### src/rtl/rf_pkt_pkg.sv
// ============================================================================
//  Module      : rf_pkt_pkg
//  Description : Shared types and constants for the RF frame serializer.
//                Holds the serializer state encoding, the default sync word
//                and the payload lengths of the two frame formats.
//                Optional feature macro: RF_SER_PARITY_EN adds the PAR state.
//  Revision    : 1.0 - initial release
// ============================================================================
`default_nettype none

package rf_pkt_pkg;

    // Default sync word, transmitted MSB first ahead of every frame.
    localparam int                    DEF_SYNC_W    = 8;
    localparam logic [DEF_SYNC_W-1:0] DEF_SYNC_WORD = 8'hA5;

    // Payload lengths: format0 = 8 rows x 10 bits, format1 = 4 rows x 6 bits.
    localparam int F0_PAYLOAD_BITS = 80;
    localparam int F1_PAYLOAD_BITS = 24;

    typedef enum logic [2:0] {
        S_IDLE = 3'd0,
        S_SYNC = 3'd1,
        S_FMT  = 3'd2,
        S_DATA = 3'd3
`ifdef RF_SER_PARITY_EN
        ,
        S_PAR  = 3'd4
`endif
    } ser_state_t;

endpackage

`default_nettype wire

### src/rtl/rf_frame_flatten.sv
// ============================================================================
//  Module      : rf_frame_flatten
//  Description : Combinational mapping of a captured frame (packed rows) and
//                its format select onto one flat payload vector, bit 0 first
//                on the line, plus the number of payload bits to send.
//                format0: all rows, all columns (payload == rows).
//                format1: rows 0..F1_ROWS-1, columns 0..F1_COLS-1 only,
//                         packed densely; unused upper bits are zero.
//  Ports       : rows        - captured frame, row r at [r*DATA_WIDTH +: DATA_WIDTH]
//                fmt         - 0 = format0, 1 = format1
//                payload     - flat payload, sent from bit 0 upward
//                payload_len - number of valid payload bits
//  Revision    : 1.0 - initial release
// ============================================================================
`default_nettype none

module rf_frame_flatten #(
    parameter int DATA_WIDTH = 10,
    parameter int DATA_DEPTH = 8,
    parameter int F1_ROWS    = 4,
    parameter int F1_COLS    = 6,
    parameter int PAY_W      = DATA_WIDTH * DATA_DEPTH,
    parameter int LEN_W      = $clog2(PAY_W + 1)
) (
    input  logic [PAY_W-1:0] rows,
    input  logic             fmt,
    output logic [PAY_W-1:0] payload,
    output logic [LEN_W-1:0] payload_len
);

    localparam int c_F1_BITS = F1_ROWS * F1_COLS;

    logic [PAY_W-1:0] w_f1_payload;

    // Format1 keeps only the low F1_COLS bits of each of the first F1_ROWS
    // rows and packs them back to back, so no padding ever reaches the line.
    for (genvar r = 0; r < F1_ROWS; r++) begin : g_row
        for (genvar c = 0; c < F1_COLS; c++) begin : g_col
            assign w_f1_payload[r*F1_COLS + c] = rows[r*DATA_WIDTH + c];
        end
    end

    if (c_F1_BITS < PAY_W) begin : g_pad
        assign w_f1_payload[PAY_W-1:c_F1_BITS] = '0;
    end

    assign payload     = fmt ? w_f1_payload : rows;
    assign payload_len = fmt ? LEN_W'(c_F1_BITS) : LEN_W'(PAY_W);

endmodule

`default_nettype wire

### src/rtl/rf_frame_serializer.sv
// ============================================================================
//  Module      : rf_frame_serializer
//  Description : Accepts one scrambled frame per valid/ready handshake and
//                transmits it as a single-bit stream: sync word (MSB first),
//                format bit, then the payload (row 0 upward, LSB first).
//                Each line bit is held until the first bit_en strobe seen
//                while it is on the line.
//                Optional feature macro: RF_SER_PARITY_EN appends one even
//                parity bit covering the payload bits only.
//  Ports       : clk, rst      - clock, synchronous active-high reset
//                bit_en        - strobe that ends the current line bit
//                in_valid/in_ready - frame handshake
//                enc_used      - format select (0 = 80-bit, 1 = 24-bit payload)
//                par_in        - frame rows, row 0 at the low index
//                tx_bit        - serial line (idle mark = 1)
//                tx_active     - high while a frame is on the line
//                tx_done       - one-cycle pulse after the last bit
//                frame_cnt     - frames completely sent, wraps at 16 bits
//  Revision    : 1.0 - initial release
// ============================================================================
`default_nettype none

module rf_frame_serializer
    import rf_pkt_pkg::*;
#(
    parameter int                DATA_WIDTH = 10,
    parameter int                DATA_DEPTH = 8,
    parameter int                SYNC_W     = DEF_SYNC_W,
    parameter logic [SYNC_W-1:0] SYNC_WORD  = DEF_SYNC_WORD,
    parameter int                F1_ROWS    = 4,
    parameter int                F1_COLS    = 6
) (
    input  logic                             clk,
    input  logic                             rst,
    input  logic                             bit_en,
    input  logic                             in_valid,
    output logic                             in_ready,
    input  logic                             enc_used,
    input  logic [DATA_DEPTH*DATA_WIDTH-1:0] par_in,
    output logic                             tx_bit,
    output logic                             tx_active,
    output logic                             tx_done,
    output logic [15:0]                      frame_cnt
);

    localparam int c_PAY_W = DATA_DEPTH * DATA_WIDTH;
    localparam int c_CNT_W = $clog2(c_PAY_W);
    localparam int c_LEN_W = $clog2(c_PAY_W + 1);

    ser_state_t           r_state;
    ser_state_t           w_next_state;
    logic [c_CNT_W-1:0]   r_cnt;
    logic [c_CNT_W-1:0]   w_next_cnt;
    logic [SYNC_W-1:0]    r_sync;
    logic                 r_fmt;
    logic [c_PAY_W-1:0]   r_rows;
    logic                 r_tx_done;
    logic [15:0]          r_frame_cnt;

    logic                 w_capture;
    logic                 w_done;
    logic                 w_tx_bit;
    logic                 w_in_ready;
    logic                 w_last_data;
    logic [c_PAY_W-1:0]   w_payload;
    logic [c_LEN_W-1:0]   w_payload_len;

`ifdef RF_SER_PARITY_EN
    logic                 r_par;
    logic                 w_next_par;
`endif

    rf_frame_flatten #(
        .DATA_WIDTH (DATA_WIDTH),
        .DATA_DEPTH (DATA_DEPTH),
        .F1_ROWS    (F1_ROWS),
        .F1_COLS    (F1_COLS),
        .PAY_W      (c_PAY_W),
        .LEN_W      (c_LEN_W)
    ) u_flatten (
        .rows        (r_rows),
        .fmt         (r_fmt),
        .payload     (w_payload),
        .payload_len (w_payload_len)
    );

    // in_ready is forced low while rst is asserted, even though the state
    // register may already read IDLE.
    assign w_in_ready  = (r_state == S_IDLE) && !rst;
    assign w_last_data = ((c_LEN_W'(r_cnt) + c_LEN_W'(1)) == w_payload_len);

    // ------------------------------------------------------------------
    // Next-state / output logic
    // ------------------------------------------------------------------
    always_comb begin
        w_next_state = r_state;
        w_next_cnt   = r_cnt;
        w_capture    = 1'b0;
        w_done       = 1'b0;
        w_tx_bit     = 1'b1;
`ifdef RF_SER_PARITY_EN
        w_next_par   = r_par;
`endif
        case (r_state)
            S_IDLE: begin
                // bit_en is deliberately ignored in the capture cycle.
                if (in_valid && w_in_ready) begin
                    w_capture    = 1'b1;
                    w_next_state = S_SYNC;
                    w_next_cnt   = '0;
                end
            end
            S_SYNC: begin
                w_tx_bit = r_sync[SYNC_W-1];
                if (bit_en) begin
                    if (r_cnt == c_CNT_W'(SYNC_W - 1)) begin
                        w_next_state = S_FMT;
                        w_next_cnt   = '0;
                    end else begin
                        w_next_cnt = r_cnt + c_CNT_W'(1);
                    end
                end
            end
            S_FMT: begin
                w_tx_bit = r_fmt;
                if (bit_en) begin
                    w_next_state = S_DATA;
                    w_next_cnt   = '0;
`ifdef RF_SER_PARITY_EN
                    w_next_par   = 1'b0;
`endif
                end
            end
            S_DATA: begin
                w_tx_bit = w_payload[r_cnt];
                if (bit_en) begin
`ifdef RF_SER_PARITY_EN
                    w_next_par = r_par ^ w_payload[r_cnt];
`endif
                    if (w_last_data) begin
                        w_next_cnt = '0;
`ifdef RF_SER_PARITY_EN
                        w_next_state = S_PAR;
`else
                        w_next_state = S_IDLE;
                        w_done       = 1'b1;
`endif
                    end else begin
                        w_next_cnt = r_cnt + c_CNT_W'(1);
                    end
                end
            end
`ifdef RF_SER_PARITY_EN
            S_PAR: begin
                w_tx_bit = r_par;
                if (bit_en) begin
                    w_next_state = S_IDLE;
                    w_done       = 1'b1;
                end
            end
`endif
            default: begin
                w_next_state = S_IDLE;
                w_next_cnt   = '0;
            end
        endcase
    end

    // ------------------------------------------------------------------
    // State and datapath registers
    // ------------------------------------------------------------------
    always_ff @(posedge clk) begin
        if (rst) begin
            r_state     <= S_IDLE;
            r_cnt       <= '0;
            r_sync      <= '0;
            r_fmt       <= 1'b0;
            r_rows      <= '0;
            r_tx_done   <= 1'b0;
            r_frame_cnt <= '0;
`ifdef RF_SER_PARITY_EN
            r_par       <= 1'b0;
`endif
        end else begin
            r_state   <= w_next_state;
            r_cnt     <= w_next_cnt;
            r_tx_done <= w_done;
            if (w_done) begin
                r_frame_cnt <= r_frame_cnt + 16'd1;
            end
            if (w_capture) begin
                r_rows <= par_in;
                r_fmt  <= enc_used;
                r_sync <= SYNC_WORD;
            end else if (r_state == S_SYNC && bit_en) begin
                // Sync word leaves through the MSB of a shift register.
                r_sync <= {r_sync[SYNC_W-2:0], 1'b0};
            end
`ifdef RF_SER_PARITY_EN
            r_par <= w_next_par;
`endif
        end
    end

    assign in_ready  = w_in_ready;
    assign tx_bit    = w_tx_bit;
    assign tx_active = (r_state != S_IDLE);
    assign tx_done   = r_tx_done;
    assign frame_cnt = r_frame_cnt;

endmodule

`default_nettype wire

### config.mk
export PLATFORM = asap7
export DESIGN_NAME = rf_frame_serializer
export DESIGN_NICKNAME = d
export VERILOG_FILES = /design/src/rtl/rf_pkt_pkg.sv /design/src/rtl/rf_frame_flatten.sv /design/src/rtl/rf_frame_serializer.sv
export SDC_FILE = /design/constraint.sdc
export NUM_CORES = 1
export LEC_CHECK = 0
export ABC_AREA = 1
export BUFFER_PORTS_ARGS = -buffer_cell BUFx2_ASAP7_75t_R
export CORE_MARGIN = 2
export CORE_UTILIZATION = 59
export CORNER = TC
export DETAILED_ROUTE_END_ITERATION = 10
export GPL_ROUTABILITY_DRIVEN = 0
export GPL_TIMING_DRIVEN = 0
export PLACE_DENSITY = 0.83
export SYNTH_ARGS = -nofsm -noshare
export SYNTH_HDL_FRONTEND = slang
export SYNTH_HIERARCHICAL = 1
export SYNTH_MINIMUM_KEEP_SIZE = 0
export SYNTH_SLANG_ARGS = --single-unit
### constraint.sdc
# times in ps, capacitances in fF
create_clock -name clk -period 400 [get_ports clk]
set_input_delay 60 -clock clk [delete_from_list [all_inputs] [get_ports clk]]
set_output_delay 60 -clock clk [all_outputs]
set_load 10 [all_outputs]
* Yosys cells after proc, flatten, opt, wreduce, memory -nomap -nowiden
Cells that the tools add are included.
Cells by class: add/subtract/negate cells 2, $lt $le $gt $ge 1, equality and inequality tests 11, mux-type cells 26, reduce and logical (&&, ||, !) cells 10
Operator list (count):
- $mux 80 | 1
- $mux 7 | 7
- $pmux 7 s4 | 1
- $mux 3 | 6
- $add 16x1->16 const B | 1
- $mux 8 | 2
- $pmux 3 s4 | 1
- $ne 2x2->1 const B | 5
- $lt 7x8->1 const B | 1
- $add 7x1->7 const B | 1
- $bmux 1 s7 | 1
- $eq 7x3->1 const B | 1
- $eq 7x7->1 | 1
- $eq 3x2->1 const B | 2
- $mux 1 | 6
- $reduce_and 6->1 | 1
- $reduce_and 4->1 | 1
- $eq 3x1->1 const B | 1
- $logic_and 1x1->1 | 3
- $logic_not 3->1 | 1
- $pmux 1 s3 | 1
- $reduce_bool 3->1 | 1
- $ne 2x1->1 const B | 1
- $reduce_bool 2->1 | 1
- 2 further kinds | 2
Storage, ports and cells: register bits 116

* Depth between registers and ports, before layout
Gate-level depths: netlist of run 1.
word-level depth 6, depth in mapped cells 14, mapped depth without buffers 12

* Cells and area by module
Netlist of run 1, hierarchy kept.
By module, submodules not included:
- rf_frame_serializer | times used 1, cells an instance 697, area an instance 88.369 sq um
- rf_frame_flatten | times used 1, cells an instance 135, area an instance 15.717 sq um

* Least setup slack after synthesis of run 1
Ideal clock, no wire load.
path type register to output, start reg r_cnt[0], end out tx_bit, data arrival time 329.7 ps, required time 340.0 ps, slack 10.3 ps, stages on the path, launching flop included 13, path buffers 3, cells stage by stage DFFHQNx1 > BUFx6f > BUFx2 > INVx1 > BUFx2 > AND2x2 > OA21x2 > OAI21x1 > AOI21x1 > OAI21x1 > NAND3x1 > NOR2x1 > OAI21x1
Between the ends: word-level cells in the longest chain between the ends 3
RTL lines:
- start, declared | RTL line rf_frame_serializer.sv:52 | logic [c_CNT_W-1:0] r_cnt;
- start signal, assigned | RTL line rf_frame_serializer.sv:186 | r_cnt <= w_next_cnt;
- $bmux 1 s7 | RTL line rf_frame_serializer.sv:135 | w_tx_bit = w_payload[r_cnt];
- $mux 1 (not written as such) | RTL line rf_frame_serializer.sv:135
- $pmux 1 s3 | RTL line rf_frame_serializer.sv:104 | case (r_state)
- end, declared | RTL line rf_frame_serializer.sv:40 | output logic tx_bit,
No other way between the ends. The select of a mux whose other input is x is not followed.

* Worst setup path in the final report of run 1
start reg r_cnt[1], end out tx_bit
Same word-level chain as after synthesis.

==> impl_metrics.csv, run 1 <==
group,metric,value,unit
final_layout,fin_util,74.41,%
power_and_ir_drop,p_total,1.233,mW
worst_setup_path,rr_worst_depth,11,
global_route,grt_pass1_vias,7373,
yosys,synth_area_leaders,"DFFHQNx1 (32%), AO32x1 (9.4%), NAND2x1 (7.1%)",
sta,fmax,2.149,GHz
worst_setup_path,cp.required,340,ps
power_and_ir_drop,ir_drop,3.654,mV
clock_network,ctsLongestPathBuffers,2,
final_layout,antennaDiodeCount,0,
yosys,synth.distinct_cells,37,
final_layout,nets,1131,
route,wl_m4,238,um
final_layout,fin_cells,1153,
global_route,grt_start_max_net_pins,17,
route,drt-pass1-iter-count,4,
placement,dp_hpwl,1.642,mm
global_route,grtUsageTotal,9.138,%
final_layout,drive_gt1_share,44.18,%
worst_setup_path,regToRegStartpoint,"r_cnt[3]",
worst_setup_path,crit_type,"register to output pin",
floorplan,fp.dieW,17.28,um
final_layout,multi_input_area,56.99,um2
sta,post-route-period-util,116.3,%
flow_run,maxCapViolCount,0,
floorplan,ios,105,
route,wl_per_cell,1.983,um
floorplan,die_height,17.28,um
worst_hold_path,whs_endpoint,"r_rows[41]",
yosys,yosysTopAreaCell,"DFFHQNx1",
yosys,synth_top_cell_area_share,32.22,%
route,postRouteAntennaNets,0,
placement,port_buffers,103,
sta,slew-limit-headroom,73.55,%
sta,timing.hold.ws,4.912,ps
global_route,overflow,0,
worst_hold_path,min-delay-start,"par_in[41]",
final_layout,fill_cells,815,
worst_setup_path,regToRegSetupSlack,26,ps
final_layout,syn2layout_area_growth,22.58,%
sta,hold_viol,0,
worst_hold_path,hold_path.class,"input port to register",
route,wl_m3,1.102,mm
sta,slew_violations,0,
clock_network,ctsHtreeMaxLevel,4,
sta,fin_ws,-65.26,ps
sta,rsz0062_at_grt,"yes",
worst_setup_path,arrival,405,ps
route,finalWirelength,2.286,mm
yosys,synth_flop_cell,"DFFHQNx1",
outcome,status,"complete, but fails checks",
final_layout,final_common_cell,"BUFx2",
yosys,avgSynthCellArea,0.1251,um2
clock_network,clk_root_buffer_cell,"BUFx4",
route,wl_m2,843,um
sta,min_period,465.3,ps
route,vias_per_cell,6.998,
worst_setup_path,r2r_end,"frame_cnt[8]",
clock_network,cts_tree,"done",
sta,skew,4.503,ps
route,vias,8069,
final_layout,layout_common_cells,"BUFx2 (234), INVx1 (128), DFFHQNx1 (115)",
placement,placedCellCount,1034,
final_layout,final_cell_area,127.6,um2
final_layout,seq_area,33.53,um2
worst_setup_path,worst-path-max-fanout,10,
route,drc,0,
floorplan,initial_utilization,60.71,%
placement,place_area,114.5,um2
clock_network,cts_sinks,115,
sta,finalSetupViolations,1,
worst_hold_path,whs_path_depth,2,
yosys,ys_ff_latch,115,
clock_network,path_clk_slew,13,ps
yosys,netlist_area,104.1,um2
yosys,ys_warn_count,33,
yosys,synth_async_sr_flop_share,0,%
global_route,grt_first_pass_wirelength,3.584,mm
power_and_ir_drop,p_per_area,9666,nW/um2
floorplan,rows,48,
clock_network,clk_latency,83,ps
outcome,violations,"negative setup slack",
floorplan,dieArea,298.7,um2
floorplan,core_area,171.5,um2
clock_network,cts-buffers-inserted,17,
route,drt_iter0_drc,172,
sta,worst_pin_slew,84.65,ps
worst_setup_path,endpoint_kind,"output pin",
power_and_ir_drop,leakagePower,126.0,nW
yosys,yosysSeqAreaShare,32.22,%
worst_setup_path,cp-start-kind,"register",
yosys,synthCells,832,
[how the worst max path moves through the flow]
| stage | start | endpoint | slack (ps) | cells past startpoint |
|---|---|---|---|---|
| after global routing | r_fmt | tx_bit | -79 | 14 |
| after global placement | r_cnt[0] | tx_bit | -40 | 13 |
| after detailed placement | r_cnt[0] | tx_bit | -42 | 13 |
| final | r_cnt[1] | tx_bit | -65 | 12 |
| after CTS | r_fmt | tx_bit | -72 | 15 |
| after floorplan | r_cnt[0] | tx_bit | 10 | 12 |
[power by group]
group          internal [mW]  switching (mW)  total, mW
Clock                  0.297           0.144      0.441
Sequential             0.399          0.0118      0.410
Combinational          0.184           0.198      0.382
Total                  0.880           0.353       1.23
[timing repair]
| action | in CTS | in global routing |
|---|---|---|
| setup endpoints to repair | 1 | 2 |
| cloned | 2 | 0 |
| resized for setup | 20 | 3 |
| pin swaps | 5 | 4 |
| endpoints found under the hold margin | 69 | 11 |
| hold buffers | 69 | 11 |
| setup buffers | 7 | 1 |
[flip-flops by register name (all words and copies together), names as in the netlist]
register   count
r_fmt          1
r_state        2
r_sync         8
tx_done        1
r_rows        80
r_cnt          7
frame_cnt     16
[area by class of cell]
cell class | count | area share (%)
buffer | 74 | 5.919
inverter | 133 | 4.731
timing repair buffer | 193 | 11.40
sequential | 115 | 26.28
multi-input combinational | 507 | 44.67
clock buffer | 27 | 4.434
tap | 96 | 2.194
tie | 5 | 0.1714
clock inverter | 3 | 0.1943
[stage by stage]
stage	worst slack [ps]	TNS, ps
floorplan	10.35	0
global placement	-40.27	-40.27
detailed placement	-42.02	-42.02
CTS	-72.45	-72.45
global route	-79.33	-79.33
finish	-65.26	-65.26
[critical path: stages (launching register included)]
cell and delay, ps:
DFFHQNx1 52, BUFx6f 27, NOR2x2 20, BUFx12f 24
BUFx3 32, AOI221x1 25, AOI21x1 17, OA21x2 24
OAI21x1 10, NAND2x1 20, NOR2x1 17, OAI21x1 18
BUFx6f 26
[per-layer routing]
layer	track usage [%]	part of all wire (%)	vias up
M5	3.025	4.4	0
M4	3.274	10	92
M1	-	-	3182
M2	19.94	37	4274
M6	0	0	0
M7	0	0	-
M3	18.22	48	521
[cell families after synthesis]
group                     Yosys count  share of synthesized area, %
AOI/OAI and AO/OA                 238                         26.56
xor gates and xnor gates           20                         3.124
buffers and inverters             208                         13.00
DFF                               115                         32.22
other                               2                       0.08405
and+or+nand+nor                   249                         25.02
[synthesized netlist by cell type, types with 2 or more instances]
| cell type | instances |
|---|---|
| INVx1 | 130 |
| DFFHQNx1 | 115 |
| NAND2x1 | 85 |
| AO32x1 | 84 |
| BUFx2 | 58 |
| AND2x4 | 50 |
| OA21x2 | 50 |
| NOR2x1 | 39 |
| AND2x2 | 38 |
| OAI21x1 | 36 |
| AOI21x1 | 27 |
| AO21x1 | 24 |
| AND3x1 | 18 |
| AOI221x1 | 14 |
| XOR2x2 | 14 |
| BUFx12f | 9 |
| NAND3x1 | 6 |
| BUFx6f | 4 |
| NOR2x2 | 4 |
| BUFx3 | 3 |
| NAND2x2 | 3 |
| XNOR2x2 | 3 |
| AO221x1 | 2 |
| OR3x1 | 2 |
| XOR2x1 | 2 |
No activity file was read; power rests on OpenSTA's default activity.
==> run 2, diff against run 1 <==
--- a/config.mk
+++ b/config.mk
@@ -13,6 +13,7 @@
 export DETAILED_ROUTE_END_ITERATION = 10
 export GPL_ROUTABILITY_DRIVEN = 0
 export GPL_TIMING_DRIVEN = 0
+export HOLD_SLACK_MARGIN = 8.0
 export PLACE_DENSITY = 0.83
 export SYNTH_ARGS = -nofsm -noshare
 export SYNTH_HDL_FRONTEND = slang
==> impl_metrics.csv, run 2 (synthesis results as in run 1) <==
group,metric,value,unit
outcome,status,"complete, but fails checks",
outcome,violations,"negative setup slack",
sta,rsz0062_at_grt,"yes",
clock_network,cts_tree,"done",
route,drt_iter0_drc,173,
clock_network,cts-buffers-inserted,17,
worst_setup_path,crit_family,"buffers and inverters",
power_and_ir_drop,p_sw,354.9,uW
sta,fmax,2.146,GHz
route,wl_per_cell,2.028,um
worst_setup_path,worstSetupStartpoint,"r_fmt",
global_route,grt_pass1_vias,7562,
route,drc,0,
worst_setup_path,slowest_delay,57,ps
global_route,grt_start_max_net_pins,17,
worst_setup_path,endpoint_kind,"output pin",
sta,post-route-period-util,116.5,%
worst_hold_path,hold_path.class,"input port to register",
final_layout,multi_input_area,56.99,um2
clock_network,cts_sinks,115,
global_route,grt_first_pass_wirelength,3.712,mm
worst_hold_path,min-delay-start,"par_in[71]",
worst_setup_path,path_buf_inv,5,
final_layout,largest_reg_flops,80,
power_and_ir_drop,ir_drop,3.695,mV
floorplan,die_height,17.28,um
final_layout,antennaDiodeCount,0,
floorplan,core_area,171.5,um2
worst_setup_path,crit_type,"register to output pin",
clock_network,ctsHtreeMaxLevel,4,
final_layout,final_cell_area,127.7,um2
sta,worst_pin_slew,86.66,ps
final_layout,layout_common_cells,"BUFx2 (235), INVx1 (128), DFFHQNx1 (115)",
placement,place_area,114.5,um2
route,vias,8150,
floorplan,dieArea,298.7,um2
final_layout,top_register,"r_rows",
flow_run,maxCapViolCount,0,
worst_setup_path,worst-path-max-fanout,6,
power_and_ir_drop,p_int,879.8,uW
sta,slew-limit-headroom,72.92,%
sta,finalSetupViolations,1,
placement,dp_hpwl,1.642,mm
worst_setup_path,path_common_cell,"OAI21x1",
worst_setup_path,crit_path_cell_trace,"INVx2, INVx8, BUFx12f, BUFx12f, AND2x4, OA21x2, OA21x2, OAI21x1, AOI21x1, OAI21x1, NAND3x1, NOR2x1, OAI21x1, BUFx6f",
placement,placedCellCount,1034,
route,drt-pass1-iter-count,4,
global_route,overflow,0,
floorplan,initial_utilization,60.71,%
power_and_ir_drop,combinationalPowerShare,31.0,%
clock_network,clk_latency,83,ps
clock_network,path_clk_slew,15,ps
final_layout,fill_cells,820,
final_layout,drive_gt1_share,44.23,%
final_layout,syn2layout_area_growth,22.65,%
route,finalWirelength,2.340,mm
power_and_ir_drop,clockPowerShare,35.7,%
clock_network,clk_root_buffer_cell,"BUFx4",
final_layout,final_common_cell,"BUFx2",
floorplan,fp.dieW,17.28,um
worst_setup_path,regToRegStartpoint,"r_cnt[3]",
placement,port_buffers,103,
final_layout,fin_cells,1154,
worst_setup_path,arrival,406,ps
power_and_ir_drop,p_per_area,9673,nW/um2
final_layout,nets,1132,
sta,fin_ws,-66.00,ps
power_and_ir_drop,p_total,1.235,mW
sta,hold_viol,0,
worst_setup_path,critPathSlowestCell,"DFFHQNx1",
floorplan,rows,48,
sta,min_period,466.0,ps
worst_setup_path,cp.required,340,ps
power_and_ir_drop,switching_share,28.74,%
sta,timing.hold.ws,15.98,ps
sta,slew_violations,0,
global_route,grtUsageTotal,9.489,%
floorplan,ios,105,
power_and_ir_drop,pwr-share-seq,33.2,%
worst_setup_path,cp-start-kind,"register",
clock_network,ctsLongestPathBuffers,2,
route,postRouteAntennaNets,0,
final_layout,seq_area,33.53,um2
route,vias_per_cell,7.062,
sta,skew,5.002,ps
final_layout,fin_util,74.46,%
power_and_ir_drop,leakagePower,126.1,nW
==> run 2: cell types whose count changed in the layout (fill, tap and decap cells not counted) <==
cell / change
BUFx2: +1
==> run 2: what timing repair did <==
item,CTS,global route
pin swaps,5,4
gates cloned,2,0
hold buffers,81,0
setup buffers,7,1
endpoints found under the setup margin,1,2
hold endpoints to repair,81,0
gates resized for setup,20,3
==> run 2: cell type report <==
| type | count | area share [%] |
|---|---|---|
| well taps | 96 | 2.193 |
| clock buffers | 27 | 4.431 |
| repair buffers | 194 | 11.46 |
| inverters | 133 | 4.728 |
| plain buffers | 74 | 5.916 |
| tie cells | 5 | 0.1713 |
| clock inverters | 3 | 0.1942 |
| multi-input cells | 507 | 44.64 |
| flip-flops and latches | 115 | 26.27 |
==> run 2: per-layer routing <==
metal,GRT usage [%],wire (um)
M4,3.403,255
M5,3.360,103
M6,0,0
M3,19.17,1138
M2,20.22,842
M7,0,0
==> run 2: worst paths after layout <==
kind | end | slack (ps) | cells past startpoint
setup reg to reg | frame_cnt[8] | 25 | 11
hold / removal | r_rows[71] | 16 | 3
setup / recovery | tx_bit | -66 | 14
hold reg to reg | r_rows[78] | 63 | 2
==> run 2: tightest hold or removal path: cells and delay by family <==
family	cells	cell delay (ps)
buffers and inverters	2	32
AOI/OAI and AO/OA	1	22
==> run 2: through the flow <==
stage / worst slack, ps / setup TNS (ps)
after floorplan: 10.35 / 0
after global placement: -40.27 / -40.27
after detailed placement: -42.02 / -42.02
after CTS: -72.45 / -72.45
after global routing: -79.05 / -79.05
final: -66.00 / -66.00
==> run 2: power groups by stage <==
stage / logic, mW / clock network [mW] / registers (mW)
2_1_floorplan: 0.306 / 0 / 0.419
3_3_place_gp: 0.351 / 0 / 0.420
3_5_place_dp: 0.354 / 0 / 0.420
4_1_cts: 0.380 / 0.443 / 0.411
5_1_grt: 0.398 / 0.456 / 0.412
6_report: 0.383 / 0.441 / 0.410
